<file path="src/rtl/sipo_deserializer_pkg.sv">
// sipo_deserializer_pkg: shared state encoding and bit-count sizing for the deserializer.
package sipo_deserializer_pkg;
  typedef enum logic {IDLE, SHIFT} state_e;
  function automatic int cnt_w(input int width);
    return $clog2(width + 1);
  endfunction
endpackage

</file>
<file path="src/rtl/sipo_deserializer_if.sv">
// sipo_deserializer_if: serial input, parallel output handshake and status bundle.
interface sipo_deserializer_if #(parameter int WIDTH = 8);
  logic serial_in, serial_en, frame_start, out_ready, overflow_clr;
  logic [WIDTH-1:0] out_data;
  logic out_valid, busy, overflow, frame_error;
  modport master (
    output serial_in, serial_en, frame_start, out_ready, overflow_clr,
    input  out_data, out_valid, busy, overflow, frame_error
  );
  modport slave (
    input  serial_in, serial_en, frame_start, out_ready, overflow_clr,
    output out_data, out_valid, busy, overflow, frame_error
  );
endinterface

</file>
<file path="src/rtl/sipo_out_buffer.sv">
// sipo_out_buffer: one-entry valid/ready output register with sticky overflow on dropped writes.
module sipo_out_buffer #(parameter int WIDTH = 8) (
  input  logic             clk,
  input  logic             reset_n,
  input  logic             wr_en,
  input  logic [WIDTH-1:0] wr_data,
  input  logic             rd_ready,
  input  logic             ovf_clr,
  output logic [WIDTH-1:0] out_data,
  output logic             out_valid,
  output logic             overflow
);
  logic [WIDTH-1:0] data_q, data_d;
  logic valid_q, valid_d, ovf_q, ovf_d, accept;
  always_comb begin
    accept  = wr_en && (!valid_q || rd_ready);
    data_d  = accept ? wr_data : data_q;
    valid_d = accept || (valid_q && !rd_ready);
    ovf_d   = (wr_en && !accept) || (ovf_q && !ovf_clr);
  end
  always_ff @(posedge clk or negedge reset_n)
    if (!reset_n) begin
      data_q  <= '0;
      valid_q <= 1'b0;
      ovf_q   <= 1'b0;
    end else begin
      data_q  <= data_d;
      valid_q <= valid_d;
      ovf_q   <= ovf_d;
    end
  assign out_data  = data_q;
  assign out_valid = valid_q;
  assign overflow  = ovf_q;
endmodule

</file>
<file path="src/rtl/sipo_deserializer.sv">
// sipo_deserializer: strobed serial-to-parallel receiver with frame alignment and buffered output.
module sipo_deserializer
  import sipo_deserializer_pkg::*;
#(
  parameter int WIDTH      = 8,
  parameter bit MSB_FIRST  = 1,
  parameter bit CONTINUOUS = 1
) (
  input logic               clk,
  input logic               reset_n,
  sipo_deserializer_if.slave bus
);
  localparam int CW = cnt_w(WIDTH);
  state_e state_q, state_d;
  logic [CW-1:0] cnt_q, cnt_d, cnt_inc;
  logic [WIDTH-1:0] sr_q, sr_d, sr_shift;
  logic take, restart, done, busy, ferr_q, ferr_d;
  // Stale bits left by an aborted frame are fully shifted out before the word completes.
  always_comb begin
    busy     = state_q == SHIFT && cnt_q != '0;
    restart  = bus.serial_en && bus.frame_start;
    take     = bus.serial_en && (state_q == SHIFT || bus.frame_start);
    sr_shift = MSB_FIRST ? {sr_q[WIDTH-2:0], bus.serial_in} : {bus.serial_in, sr_q[WIDTH-1:1]};
    cnt_inc  = bus.frame_start ? CW'(1) : cnt_q + CW'(1);
    done     = take && cnt_inc == CW'(WIDTH);
    cnt_d    = take ? (done ? '0 : cnt_inc) : cnt_q;
    sr_d     = take ? sr_shift : sr_q;
    state_d  = (done && !CONTINUOUS) ? IDLE : take ? SHIFT : state_q;
    ferr_d   = restart && busy;
  end
  always_ff @(posedge clk or negedge reset_n)
    if (!reset_n) begin
      state_q <= IDLE;
      cnt_q   <= '0;
      sr_q    <= '0;
      ferr_q  <= 1'b0;
    end else begin
      state_q <= state_d;
      cnt_q   <= cnt_d;
      sr_q    <= sr_d;
      ferr_q  <= ferr_d;
    end
  sipo_out_buffer #(.WIDTH(WIDTH)) u_buf (
    .clk,
    .reset_n,
    .wr_en    (done),
    .wr_data  (sr_shift),
    .rd_ready (bus.out_ready),
    .ovf_clr  (bus.overflow_clr),
    .out_data (bus.out_data),
    .out_valid(bus.out_valid),
    .overflow (bus.overflow)
  );
  assign bus.busy        = busy;
  assign bus.frame_error = ferr_q;
endmodule
</file>
<file path="src/flat_wrapper.sv">
// flat-port wrapper written by rule: the top's interface ports become plain ports
module sipo_deserializer_flat import sipo_deserializer_pkg::*;
#(
  parameter int WIDTH      = 8,
  parameter bit MSB_FIRST  = 1,
  parameter bit CONTINUOUS = 1
)
  (clk, reset_n, bus_serial_in, bus_serial_en, bus_frame_start, bus_out_ready, bus_overflow_clr, bus_out_data, bus_out_valid, bus_busy, bus_overflow, bus_frame_error);
  sipo_deserializer_if #(.WIDTH(WIDTH)) bus_i ();
  input logic clk;
  input logic reset_n;
  input wire logic [$bits(bus_i.serial_in)-1:0] bus_serial_in;
  input wire logic [$bits(bus_i.serial_en)-1:0] bus_serial_en;
  input wire logic [$bits(bus_i.frame_start)-1:0] bus_frame_start;
  input wire logic [$bits(bus_i.out_ready)-1:0] bus_out_ready;
  input wire logic [$bits(bus_i.overflow_clr)-1:0] bus_overflow_clr;
  output wire logic [$bits(bus_i.out_data)-1:0] bus_out_data;
  output wire logic [$bits(bus_i.out_valid)-1:0] bus_out_valid;
  output wire logic [$bits(bus_i.busy)-1:0] bus_busy;
  output wire logic [$bits(bus_i.overflow)-1:0] bus_overflow;
  output wire logic [$bits(bus_i.frame_error)-1:0] bus_frame_error;
  assign bus_i.serial_in = bus_serial_in;
  assign bus_i.serial_en = bus_serial_en;
  assign bus_i.frame_start = bus_frame_start;
  assign bus_i.out_ready = bus_out_ready;
  assign bus_i.overflow_clr = bus_overflow_clr;
  assign bus_out_data = bus_i.out_data;
  assign bus_out_valid = bus_i.out_valid;
  assign bus_busy = bus_i.busy;
  assign bus_overflow = bus_i.overflow;
  assign bus_frame_error = bus_i.frame_error;
  sipo_deserializer #(.WIDTH(WIDTH), .MSB_FIRST(MSB_FIRST), .CONTINUOUS(CONTINUOUS)) u_core (.clk(clk), .reset_n(reset_n), .bus(bus_i));
endmodule
</file>
<file path="config.mk">
export PLATFORM = asap7
export DESIGN_NAME = sipo_deserializer_flat
export DESIGN_NICKNAME = d
export VERILOG_FILES = /design/src/rtl/sipo_deserializer_pkg.sv /design/src/rtl/sipo_deserializer_if.sv /design/src/rtl/sipo_out_buffer.sv /design/src/rtl/sipo_deserializer.sv /design/src/flat_wrapper.sv
export SDC_FILE = /design/constraint.sdc
export NUM_CORES = 1
export LEC_CHECK = 0
export BUFFER_PORTS_ARGS = -buffer_cell BUFx2_ASAP7_75t_R
export CAP_MARGIN = 20
export CORE_MARGIN = 1.2
export CORE_UTILIZATION = 35
export CORNER = BC
export CTS_BUF_LIST = BUFx16f_ASAP7_75t_R
export CTS_CLUSTER_DIAMETER = 40
export CTS_CLUSTER_SIZE = 8
export DETAILED_ROUTE_END_ITERATION = 16
export PLACE_DENSITY = 0.64
export RECOVER_POWER = 50
export SYNTH_ARGS = -nofsm -noshare
export SYNTH_HDL_FRONTEND = slang
export SYNTH_SLANG_ARGS = --single-unit
</file>
<file path="constraint.sdc">
# times in ps, capacitances in fF
create_clock -name clk -period 180 [get_ports clk]
set_input_delay 27 -clock clk [delete_from_list [all_inputs] [get_ports clk]]
set_output_delay 27 -clock clk [all_outputs]
set_load 2 [all_outputs]
</file>
# Word level (Yosys, flattened, before mapping)
# Index checks and enable logic that the tools add are counted.
[totals] register_bits=23 input_bits=7 output_inout_bits=12 word_cells=29
[op_classes] addsub=1 n_eq_ne=1 n_mux=2 reduce_logical=18
[ops] op="1-bit logical AND" count=9
[ops] op="4-bit two-way mux" count=2
[ops] op="4-bit by 1-bit adder with 4-bit output (second input constant)" count=1
[ops] op="4-bit equality test (second input constant)" count=1
[ops] op="1-bit zero test" count=4
[ops] op="1-bit logical OR" count=4
[ops] op="4-bit nonzero test" count=1

# Longest topological paths before layout
# Gate-level depths: netlist (run 1).
[logic_depth] depth_word=8 mapped_depth=4 mapped_depth_nobuf=4

# Modules after synthesis
# From an unflattened synthesis (run 1), not the netlist that was laid out.
[hier_totals] cells_unflattened=105 hier_area_um2=15.746
[by_module_without_submodules] mod="sipo_deserializer" instances=1 cells_per_inst=62 area_each_um2=9.346 seq_area_each_um2=4.928
[by_module_without_submodules] mod="sipo_out_buffer" instances=1 cells_per_inst=43 area_each_um2=6.401 seq_area_each_um2=3.791

# Worst setup path before layout (run 1)
# Ideal clock, no wire load.
[synth_path] kind="reg-to-reg" start="register u_core.state_q" end="register u_core.u_buf.data_q[0], in the netlist u_core.u_buf.out_data[0]" setup_time_ps=14.7 arrival_time_ps=160.3 required_ps=165.3 path_slack_ps=5.0 stages_incl_launch_ff=5 n_path_buf=0 period_less_slack_ps=175.0 cell_sequence="DFFASRHQNx1 -> OR4x1 -> OR4x2 -> NOR2x2 -> AO21x2"
[synth_via] elab_chain_cells=4
[synth_lines] element="start: declaration" line="sipo_deserializer.sv:14" source="state_e state_q, state_d;"
[synth_lines] element="start signal: assignment" line="sipo_deserializer.sv:38" source="state_q <= state_d;"
[synth_lines] element="1-bit logical OR" line="sipo_deserializer.sv:22" source="take = bus.serial_en && (state_q == SHIFT || bus.frame_start);"
[synth_lines] element="1-bit logical AND" line="sipo_deserializer.sv:22"
[synth_lines] element="1-bit logical AND" line="sipo_deserializer.sv:25" source="done = take && cnt_inc == CW'(WIDTH);"
[synth_lines] element="1-bit logical AND" line="sipo_out_buffer.sv:16" source="accept = wr_en && (!valid_q || rd_ready);"
[synth_lines] element="end signal: assignment" line="sipo_out_buffer.sv:27" source="data_q <= data_d;"
[synth_lines] element="end: declaration" line="sipo_out_buffer.sv:13" source="logic [WIDTH-1:0] data_q, data_d;"
# Every way passes these cells.
# A chain may end at the register's enable or synchronous reset.

# Worst setup path after layout (run 1)
[layout_path] start="register u_core.cnt_q[1]" end="register u_core.u_buf.data_q[3], in the netlist u_core.u_buf.out_data[3]"
[layout_via] elab_chain_cells=5
[layout_lines] element="start: declaration" line="sipo_deserializer.sv:15" source="logic [CW-1:0] cnt_q, cnt_d, cnt_inc;"
[layout_lines] element="start signal: assignment" line="sipo_deserializer.sv:39" source="cnt_q <= cnt_d;"
[layout_lines] element="4-bit by 1-bit adder with 4-bit output" line="sipo_deserializer.sv:24" source="cnt_inc = bus.frame_start ? CW'(1) : cnt_q + CW'(1);"
[layout_lines] element="4-bit two-way mux" line="sipo_deserializer.sv:24"
[layout_lines] element="4-bit equality test" line="sipo_deserializer.sv:25"
[layout_lines] element="1-bit logical AND" line="sipo_deserializer.sv:25"
[layout_lines] element="1-bit logical AND" line="sipo_out_buffer.sv:16"
# Every way passes these cells.

==> results of run 1 <==
-- per-stage QoR --
step / util (%) / std cells
floorplan: - / 119
global placement: 47.14 / 187
detailed placement: 47.14 / 187
CTS: 49.66 / 191
global route: 49.62 / 191
finish: 49.62 / 191
-- flip-flops by register name (all words and copies together), names as in the netlist --
signal                  flops
u_core.u_buf.out_data       8
u_core.u_buf.overflow       1
u_core.bus.frame_error      1
u_core.sr_q                 7
u_core.cnt_q                4
u_core.u_buf.out_valid      1
u_core.state_q              1
-- cell families (layout without fill, tap and decap cells) --
family / after synthesis / after routing
AO/OA/AOI/OAI: 26 / 26
other: 1 / 23
buffers and inverters: 17 / 43
AND/OR/NAND/NOR: 30 / 30
flip-flops: 23 / 23
-- critical path: stages (launching register included) --
cell and delay, ps:
DFFASRHQNx1 41, OR4x1 33, OR5x2 50, AND2x2 20
AOI21x1 9
-- placed cells by master (no fill, tap or decap) --
cell type and instances:
OR3x1 1, OAI21x1 2, BUFx16f 3, BUFx3 4
INVx1 16, OR2x2 1, NOR2x1 5, TIEHIx1 23
AND2x2 15, AO21x2 1, AND4x2 1, BUFx2 19
OR4x2 1, AND3x1 3, AO21x1 6, OR5x2 1
OR4x1 1, AOI21x1 15, DFFASRHQNx1 23, INVx2 1
OA21x2 2, NOR2x2 1
-- metal layers --
metal / track usage (%) / vias to the layer above / share of wire [%]
M1: - / 384 / -
M2: 9.211 / 566 / 37
M3: 8.203 / 43 / 48
M4: 1.877 / 13 / 8.9
M5: 2.064 / 0 / 5.0
M6: 0 / 0 / 0
M7: 0 / - / 0
-- final cells by class --
type / count / share of cell area (%)
Timing Repair Buffer: 23 / 8.617
Tap cell: 46 / 6.662
Multi-Input combinational cell: 56 / 27.88
Sequential cell: 23 / 43.30
Clock inverter: 1 / 0.2896
Clock buffer: 3 / 4.779
Tie cell: 23 / 4.996
Inverter: 16 / 3.476
-- how the worst max path moves through the flow --
stage	from	to	slack [ps]
floorplan	u_core.state_q$_DFFE_PN0P_	u_core.u_buf.out_data[0]$_DFFE_PN0P_	5
global placement	u_core.cnt_q[2]$_DFFE_PN0P_	u_core.u_buf.out_data[3]$_DFFE_PN0P_	14
detailed placement	u_core.cnt_q[2]$_DFFE_PN0P_	u_core.u_buf.out_data[3]$_DFFE_PN0P_	12
CTS	u_core.cnt_q[1]$_DFFE_PN0P_	u_core.u_buf.out_data[3]$_DFFE_PN0P_	11
global route	u_core.cnt_q[2]$_DFFE_PN0P_	u_core.u_buf.out_data[3]$_DFFE_PN0P_	5
finish	u_core.cnt_q[1]$_DFFE_PN0P_	u_core.u_buf.out_data[3]$_DFFE_PN0P_	10
-- power by group through the flow --
stage / Clock [W] / Sequential (W) / Combinational [W]
after floorplan: 0 / 0.000233 / 0.0000903
after global placement: 0 / 0.000233 / 0.000134
after detailed placement: 0 / 0.000233 / 0.000136
after CTS: 0.000228 / 0.000231 / 0.000137
after global routing: 0.000235 / 0.000233 / 0.000144
final: 0.000226 / 0.000230 / 0.000135
==> impl_metrics.env, run 1 <==
export IMPL_status="finished, final reports clean"
export IMPL_fillerInstances=205
export IMPL_grt_pass1_vias=952
export IMPL_synth_top_cells_by_count="DFFASRHQNx1, INVx1, AND2x2, AOI21x1, AO21x1"
export IMPL_synth_distinct_cells=19
export IMPL_yosys_most_used_dff="DFFASRHQNx1"
export IMPL_arrival_ps=184
export IMPL_clock_latency_ps=29
export IMPL_avgSynthCellArea_um2=0.1562
export IMPL_fin_crit_ps=169.6
export IMPL_p_int_w=0.0004299
export IMPL_crit_fanout=8
export IMPL_seq_area_um2=8.719
export IMPL_multi_input_area_um2=5.613
export IMPL_vias=1006
export IMPL_yosys_area_share_simple_pct=18.48
export IMPL_wl_m2_um=95
export IMPL_worstHoldPathCells=2
export IMPL_critPathRequiredTime_ps=194
export IMPL_min_to="u_core.u_buf.overflow$_DFF_PN0_"
export IMPL_syn2layout_area_growth_pct=32.91
export IMPL_comb_power_share_pct=22.8
export IMPL_cts_buffer_depth=2
export IMPL_netSwitchingFraction_pct=27.36
export IMPL_start_util_pct=37.33
export IMPL_design_core_area_um2=40.58
export IMPL_postCtsSetupBuffers=0
export IMPL_grt_pass1_wl_um=434
export IMPL_cts_resized_gates=0
export IMPL_yosys_area_share_adder_pct=0
export IMPL_period_share_pct=94.22
export IMPL_finalHoldViolations=0
export IMPL_ys_ff_latch=23
export IMPL_min_path_type="input port to flop"
export IMPL_synth_area_top_cells="DFFASRHQNx1, AOI21x1, AND2x2"
export IMPL_cp_end_kind="flop"
export IMPL_nNetsFinal=153
export IMPL_wl_per_cell_um=1.351
export IMPL_final_setup_skew_ps=1.295
export IMPL_grt_max_degree=24
export IMPL_clock_fmax_ghz=5.897
export IMPL_whs_ps=4.694
export IMPL_slew_violations=0
export IMPL_seqPwrFrac_pct=38.9
export IMPL_rsz0062_at_grt="no"
export IMPL_drive_above_1_share_pct=34.48
export IMPL_r2r_end="u_core.u_buf.out_data[3]$_DFFE_PN0P_"
export IMPL_synth_top_area_share_pct=57.56
export IMPL_dr_pass1_iters=2
export IMPL_ys_seq_area_share_pct=57.56
export IMPL_drtAntennaViolNets=0
export IMPL_synth_comb_area_leader="compound AO/OA/AOI/OAI gates"
export IMPL_synth_compound_area_share_pct=18.58
export IMPL_yosys_warnings=1
export IMPL_hold_start="bus_overflow_clr"
export IMPL_fin_ws_ps=10.41
export IMPL_cts_tree="done"
export IMPL_reg2reg_depth=4
export IMPL_fp_row_count=23
export IMPL_peakVddDrop_mv=8.804
export IMPL_track_usage_pct=4.339
export IMPL_h_tree_depth=1
export IMPL_drt_vias_per_instance=5.267
export IMPL_ctsHoldBuffers=0
export IMPL_synth_xor_area_share_pct=0
export IMPL_max_slew_worst_pin_slew_ps=75.85
export IMPL_power_density_mw_per_mm2=29390
export IMPL_cts_made_buffers=3
export IMPL_synth_top_area_cell="DFFASRHQNx1"
export IMPL_critPathKind="flop to flop"
export IMPL_place_gp_congestion=0.4806
export IMPL_die_h_um=8.978
export IMPL_hpwl_um=194.4
export IMPL_rrSetupSlack_ps=10
export IMPL_fin_setup_tns_ps=0
export IMPL_die_w_um=8.978
export IMPL_leakage_nw=10.26
export IMPL_p_sw_w=0.0001619
export IMPL_rr_startpoint="u_core.cnt_q[1]$_DFFE_PN0P_"
export IMPL_wirelength_um=258
export IMPL_dr_wl_m3_um=125
export IMPL_clkTransAtPathRegs_ps=8
export IMPL_p_clk_share_pct=38.2
export IMPL_drc=0
export IMPL_syn_area_um2=15.15
export IMPL_die_area_um2=80.60
export IMPL_maxSlewHeadroom_pct=76.30
export IMPL_clkSinkCount=23
export IMPL_synth_async_reset_ratio_pct=100.0
export IMPL_finalSetupViolations=0
export IMPL_placed_area_um2=19.13
export IMPL_wl_m4_um=23
export IMPL_antenna_cells=0
export IMPL_netlist_instances=97
export IMPL_finalInstanceArea_um2=20.14
export IMPL_dp_slack_ps=12.16
export IMPL_synthMostInstantiatedCell="DFFASRHQNx1"
export IMPL_startpoint_type="flop"
export IMPL_p_total_w=0.0005918
export IMPL_drt_iter0_drc=27
export IMPL_maxCapViolations=0
export IMPL_grt_overflow=0
export IMPL_io_pins=19
export IMPL_io_buffers=18
export IMPL_root_buffer="BUFx16f"
No activity file was read; power rests on OpenSTA's default activity.
==> inputs of run 2 (changes only) <==
--- a/config.mk
+++ b/config.mk
@@ -5,12 +5,13 @@
 export SDC_FILE = /design/constraint.sdc
 export NUM_CORES = 1
 export LEC_CHECK = 0
+export ABC_AREA = 1
 export BUFFER_PORTS_ARGS = -buffer_cell BUFx2_ASAP7_75t_R
 export CAP_MARGIN = 20
 export CORE_MARGIN = 1.2
 export CORE_UTILIZATION = 35
 export CORNER = BC
-export CTS_BUF_LIST = BUFx16f_ASAP7_75t_R
+export CTS_BUF_LIST = BUFx2_ASAP7_75t_R BUFx4_ASAP7_75t_R BUFx8_ASAP7_75t_R
 export CTS_CLUSTER_DIAMETER = 40
 export CTS_CLUSTER_SIZE = 8
 export DETAILED_ROUTE_END_ITERATION = 16
==> run 2 against run 1 <==
Effect of this change: clock skew grew 2.6 ps; cell count grew 12%; power is 22% lower; sequential power fell by 7%; critical path type is now flop to primary output; critical endpoint is now bus_busy; critical path depth fell by 1; setup slack worse by 5.5 ps; largest power group unchanged; register-to-register slack improved by 10 ps.
==> impl_metrics.env, run 2 <==
export IMPL_multi_input_area_um2=7.319
export IMPL_grt_overflow=0
export IMPL_synth_area_top_cells="DFFASRHQNx1, NOR3x1, NOR2x1"
export IMPL_dr_pass1_iters=2
export IMPL_peakVddDrop_mv=4.815
export IMPL_fillerInstances=253
export IMPL_critPathRequiredTime_ps=153
export IMPL_design_core_area_um2=47.75
export IMPL_crit_fanout=4
export IMPL_synth_distinct_cells=21
export IMPL_max_slew_worst_pin_slew_ps=88.61
export IMPL_cts_tree="done"
export IMPL_nNetsFinal=171
export IMPL_final_setup_skew_ps=3.934
export IMPL_arrival_ps=148
export IMPL_syn_area_um2=17.79
export IMPL_dp_slack_ps=25.13
export IMPL_maxCapViolations=0
export IMPL_layout_commonest_cell="INVx1"
export IMPL_cts_buffer_depth=2
export IMPL_fin_cells=213
export IMPL_syn2layout_area_growth_pct=22.05
export IMPL_yosys_warnings=1
export IMPL_rsz0062_at_grt="no"
export IMPL_fin_ws_ps=4.959
export IMPL_min_path_type="input port to flop"
export IMPL_leakage_nw=8.597
export IMPL_cts_made_buffers=3
export IMPL_drt_iter0_drc=13
export IMPL_avgSynthCellArea_um2=0.1520
export IMPL_place_inst=205
export IMPL_io_buffers=18
export IMPL_clock_fmax_ghz=5.713
export IMPL_synthMostInstantiatedCell="INVx1"
export IMPL_start_util_pct=37.25
export IMPL_yosys_most_used_dff="DFFASRHQNx1"
export IMPL_antenna_cells=0
export IMPL_drc=0
export IMPL_netlist_instances=117
export IMPL_period_share_pct=97.25
export IMPL_fin_crit_ps=175.0
export IMPL_clock_latency_ps=36
export IMPL_place_gp_congestion=0.4941
export IMPL_drt_vias_per_instance=4.991
export IMPL_fin_setup_tns_ps=0
export IMPL_cts_resized_gates=0
export IMPL_grt_pass1_vias=1015
export IMPL_die_w_um=9.528
export IMPL_wirelength_um=264
export IMPL_slew_violations=0
export IMPL_status="finished, final reports clean"
export IMPL_fp_row_count=25
export IMPL_finalSetupViolations=0
export IMPL_maxSlewHeadroom_pct=72.31
export IMPL_hpwl_um=206.9
export IMPL_synth_top_area_share_pct=49.02
export IMPL_die_area_um2=90.78
export IMPL_startpoint_type="flop"
export IMPL_p_total_w=0.0004622
export IMPL_ys_ff_latch=23
export IMPL_critPathKind="flop to primary output"
export IMPL_seq_area_um2=8.719
export IMPL_root_buffer="BUFx2"
export IMPL_synth_top_area_cell="DFFASRHQNx1"
export IMPL_grt_pass1_wl_um=469
export IMPL_drtAntennaViolNets=0
export IMPL_synth_top_cells_by_count="INVx1, DFFASRHQNx1, NOR2x1"
export IMPL_largest_reg_flops=8
export IMPL_synth_async_reset_ratio_pct=100.0
export IMPL_drive_above_1_share_pct=23.31
export IMPL_grt_max_degree=24
export IMPL_finalHoldViolations=0
export IMPL_track_usage_pct=4.037
export IMPL_clkTransAtPathRegs_ps=30
export IMPL_ys_seq_area_share_pct=49.02
export IMPL_io_pins=19
export IMPL_h_tree_depth=1
export IMPL_vias=1063
export IMPL_power_density_mw_per_mm2=21290
export IMPL_clkSinkCount=23
export IMPL_cp_end_kind="primary output"
export IMPL_final_cell_mix="INVx1, BUFx2, DFFASRHQNx1, TIEHIx1, NOR2x1"
export IMPL_die_h_um=9.528
export IMPL_wl_per_cell_um=1.239
## run 2: what timing repair did
| item | 4_1_cts | 5_1_grt |
|---|---|---|
| endpoints found under the setup margin | 1 | 1 |
| endpoints found under the hold margin | 14 | 0 |
| setup buffers | 1 | 1 |
| hold buffers | 2 | 0 |
| pin swaps | 0 | 0 |
## run 2: worst max-delay path, stage by stage, from the launching register on
cell and delay (ps):
DFFASRHQNx1 59, NAND2x1 18, OA21x2 20, BUFx2 15
## run 2: path summary, 6_finish.rpt
kind | startpoint | endpoint | slack, ps | depth (start not counted)
setup / recovery | u_core.cnt_q[1]$_DFFE_PN0P_ | bus_busy | 5 | 3
hold / removal | bus_overflow_clr | u_core.u_buf.overflow$_DFF_PN0_ | 4 | 3
setup reg to reg | u_core.cnt_q[0]$_DFFE_PN0P_ | u_core.u_buf.out_data[6]$_DFFE_PN0P_ | 21 | 6
hold reg to reg | u_core.u_buf.overflow$_DFF_PN0_ | u_core.u_buf.overflow$_DFF_PN0_ | 40 | 1
max in group asynchronous | reset_n | u_core.cnt_q[0]$_DFFE_PN0P_ | 154 | 2
min in group asynchronous | reset_n | u_core.u_buf.out_data[3]$_DFFE_PN0P_ | 7 | 2
## run 2: cells by family (layout without fill, tap and decap cells)
logic type / count (synthesis) / after routing / synth area share [%]
other: 1 / 23 / 0.2459
AO/OA/AOI/OAI: 24 / 24 / 14.10
AND/OR/NAND/NOR: 39 / 39 / 27.05
flip-flops: 23 / 23 / 49.02
buffers and inverters: 30 / 54 / 9.590
## run 2: layout make-up
type / instances / share of cell area (%)
Sequential cell: 23 / 40.16
Multi-Input combinational cell: 63 / 33.71
Timing Repair Buffer: 22 / 7.522
Tap cell: 50 / 6.716
Inverter: 28 / 5.977
Tie cell: 23 / 4.634
Clock buffer: 3 / 1.007
Clock inverter: 1 / 0.2686
## run 2: power by group
part / leakage, nW / total, W / internal (W) / switching [W]
clock: 0.163 / 0.0000842 / 0.0000247 / 0.0000594
sequential: 2.49 / 0.000214 / 0.000195 / 0.0000192
combinational: 5.94 / 0.000164 / 0.0000688 / 0.0000951
## run 2: metal layers
layer | vias to the layer above | GRT usage [%] | routed length, um
M1 | 428 | - | -
M2 | 591 | 9.252 | 117
M3 | 37 | 7.668 | 121
M4 | 7 | 2.009 | 20
M5 | 0 | 0.7597 | 4
M6 | 0 | 0 | 0
M7 | - | 0 | 0
## run 2: metrics by stage
step                hold slack (ps)  cell area, um^2  utilization [%]
floorplan                     10.10            18.75                -
global placement              34.81            21.11            44.21
detailed placement            34.34            21.11            44.21
finish                        3.622            21.71            45.47
CTS                           3.219            21.62            45.28
global route                  1.996            21.71            45.47
==> inputs of run 3 (changes only) <==
--- a/config.mk
+++ b/config.mk
@@ -15,6 +15,7 @@
 export CTS_CLUSTER_DIAMETER = 40
 export CTS_CLUSTER_SIZE = 8
 export DETAILED_ROUTE_END_ITERATION = 16
+export MAX_ROUTING_LAYER = M5
 export PLACE_DENSITY = 0.64
 export RECOVER_POWER = 50
 export SYNTH_ARGS = -nofsm -noshare
==> run 3 against run 2 <==
Effect of this change: global-route usage grew 1.2 points; final area rose by 0.34%; sequential share of layout area fell by 0.13 points; power up 0.31%; cell count grew 0.47%; critical path type unchanged; critical endpoint unchanged; largest cell class unchanged.
==> impl_metrics.env, run 3 (synthesis results as in run 2) <==
export IMPL_min_to="u_core.sr_q[0]$_DFFE_PN0P_"
export IMPL_rr_startpoint="u_core.cnt_q[1]$_DFFE_PN0P_"
export IMPL_finalInstanceArea_um2=21.78
export IMPL_grt_overflow=0
export IMPL_slew_violations=0
export IMPL_rsz0062_at_grt="no"
export IMPL_p_total_w=0.0004636
export IMPL_max_slew_worst_pin_slew_ps=88.07
export IMPL_vias=1072
export IMPL_antenna_cells=0
export IMPL_r2r_end="u_core.u_buf.out_data[2]$_DFFE_PN0P_"
export IMPL_p_int_w=0.0002896
export IMPL_hpwl_um=205.8
export IMPL_period_share_pct=95.80
export IMPL_final_setup_skew_ps=3.368
export IMPL_p_clk_share_pct=18.2
export IMPL_wirelength_um=265
export IMPL_cts_buffer_depth=2
export IMPL_place_gp_congestion=0.5419
export IMPL_dr_pass1_iters=2
export IMPL_wl_per_cell_um=1.238
export IMPL_seqPwrFrac_pct=45.8
export IMPL_design_core_area_um2=47.75
export IMPL_critPathRequiredTime_ps=153
export IMPL_die_area_um2=90.78
export IMPL_drive_above_1_share_pct=23.78
export IMPL_clock_fmax_ghz=5.799
export IMPL_critPathKind="flop to primary output"
export IMPL_place_inst=205
export IMPL_cts_made_buffers=3
export IMPL_clkSinkCount=23
export IMPL_peakVddDrop_mv=3.749
export IMPL_drtAntennaViolNets=0
export IMPL_nNetsFinal=172
export IMPL_reg2reg_depth=5
export IMPL_finalHoldViolations=0
export IMPL_netSwitchingFraction_pct=37.53
export IMPL_fin_setup_tns_ps=0
export IMPL_grt_pass1_vias=1014
export IMPL_power_density_mw_per_mm2=21280
export IMPL_start_util_pct=37.25
export IMPL_p_sw_w=0.0001740
export IMPL_rrSetupSlack_ps=18
export IMPL_cp_startpoint="u_core.cnt_q[3]$_DFFE_PN0P_"
export IMPL_die_h_um=9.528
export IMPL_cp_end_kind="primary output"
export IMPL_leakage_nw=8.661
export IMPL_drt_vias_per_instance=5.009
export IMPL_min_path_type="input port to flop"
export IMPL_crit_fanout=3
export IMPL_finalSetupViolations=0
export IMPL_status="finished, final reports clean"
export IMPL_fin_cells=214
export IMPL_clkTransAtPathRegs_ps=28
export IMPL_grt_max_degree=24
export IMPL_io_buffers=18
export IMPL_placed_area_um2=21.11
export IMPL_cts_resized_gates=0
export IMPL_drt_iter0_drc=15
export IMPL_fin_crit_ps=172.4
export IMPL_h_tree_depth=1
export IMPL_hold_start="bus_serial_in"
export IMPL_die_w_um=9.528
export IMPL_grt_pass1_wl_um=466
export IMPL_syn2layout_area_growth_pct=22.46
export IMPL_startpoint_type="flop"
export IMPL_comb_power_share_pct=36.0
export IMPL_worstHoldPathCells=2
export IMPL_cts_tree="done"
export IMPL_fp_row_count=25
export IMPL_fin_util_pct=45.62
export IMPL_clock_latency_ps=36
export IMPL_root_buffer="BUFx2"
export IMPL_maxCapViolations=0
export IMPL_largest_reg_flops=8
export IMPL_drc=0
export IMPL_final_cell_mix="INVx1, BUFx2, DFFASRHQNx1, TIEHIx1, NOR2x1"
export IMPL_io_pins=19
export IMPL_fillerInstances=247
export IMPL_track_usage_pct=5.235
export IMPL_maxSlewHeadroom_pct=72.48
export IMPL_layout_commonest_cell="INVx1"
export IMPL_arrival_ps=145
-- run 3: cell count changes in the layout (fill, tap and decap cells not counted), sizes merged --
| cell | change |
|---|---|
| BUF | +1 |
-- run 3: final cells by class --
type	instances	area, um^2	area share [%]
clock buffers	3	0.2187	1.004
clock inverters	1	0.05832	0.2677
inverters	28	1.298	5.957
multi-input cells	63	7.319	33.60
flip-flops and latches	23	8.719	40.03
well taps	50	1.458	6.693
tie cells	23	1.006	4.618
repair buffers	23	1.706	7.831
-- run 3: layer usage --
layer	part of all wire, %	track usage [%]	vias to the layer above	wire length (um)
M1	-	-	430	-
M2	44	9.219	595	116
M3	44	7.353	40	117
M4	7.5	1.735	7	20
M5	3.8	1.425	0	10
M6	0	-	0	0
M7	0	-	-	0
-- run 3: per-stage QoR --
step                      worst slack (ps)  hold slack, ps
after floorplan                      34.08           10.10
after global placement               27.25           34.82
after detailed placement             25.34           34.33
after CTS                            5.578           2.688
after global routing                 2.936           1.596
final                                7.558           3.646
-- run 3: how the worst max path moves through the flow --
stage / to / slack, ps
floorplan: u_core.u_buf.out_data[0]$_DFFE_PN0P_ / 34
global placement: u_core.u_buf.out_data[0]$_DFFE_PN0P_ / 27
detailed placement: u_core.u_buf.out_data[6]$_DFFE_PN0P_ / 25
CTS: bus_busy / 6
global route: bus_busy / 3
finish: bus_busy / 8
-- run 3: timing repair --
action,in CTS,in global routing
setup buffers,2,1
hold buffers,2,0
endpoints found under the hold margin,24,0
endpoints found under the setup margin,1,1
pin swaps,0,0
-- run 3: critical path, cell delays in order, from the launching register on --
cell and delay (ps):
DFFASRHQNx1 59, NAND2x1 17, OA21x2 18, BUFx2 15
-- run 3: power by group through the flow --
stage	logic, W	clock network, W	registers (W)
after global placement	0.000161	0	0.000220
final	0.000167	0.0000843	0.000212
after global routing	0.000179	0.0000922	0.000214
after floorplan	0.000120	0	0.000218
after CTS	0.000167	0.0000874	0.000214
after detailed placement	0.000162	0	0.000220
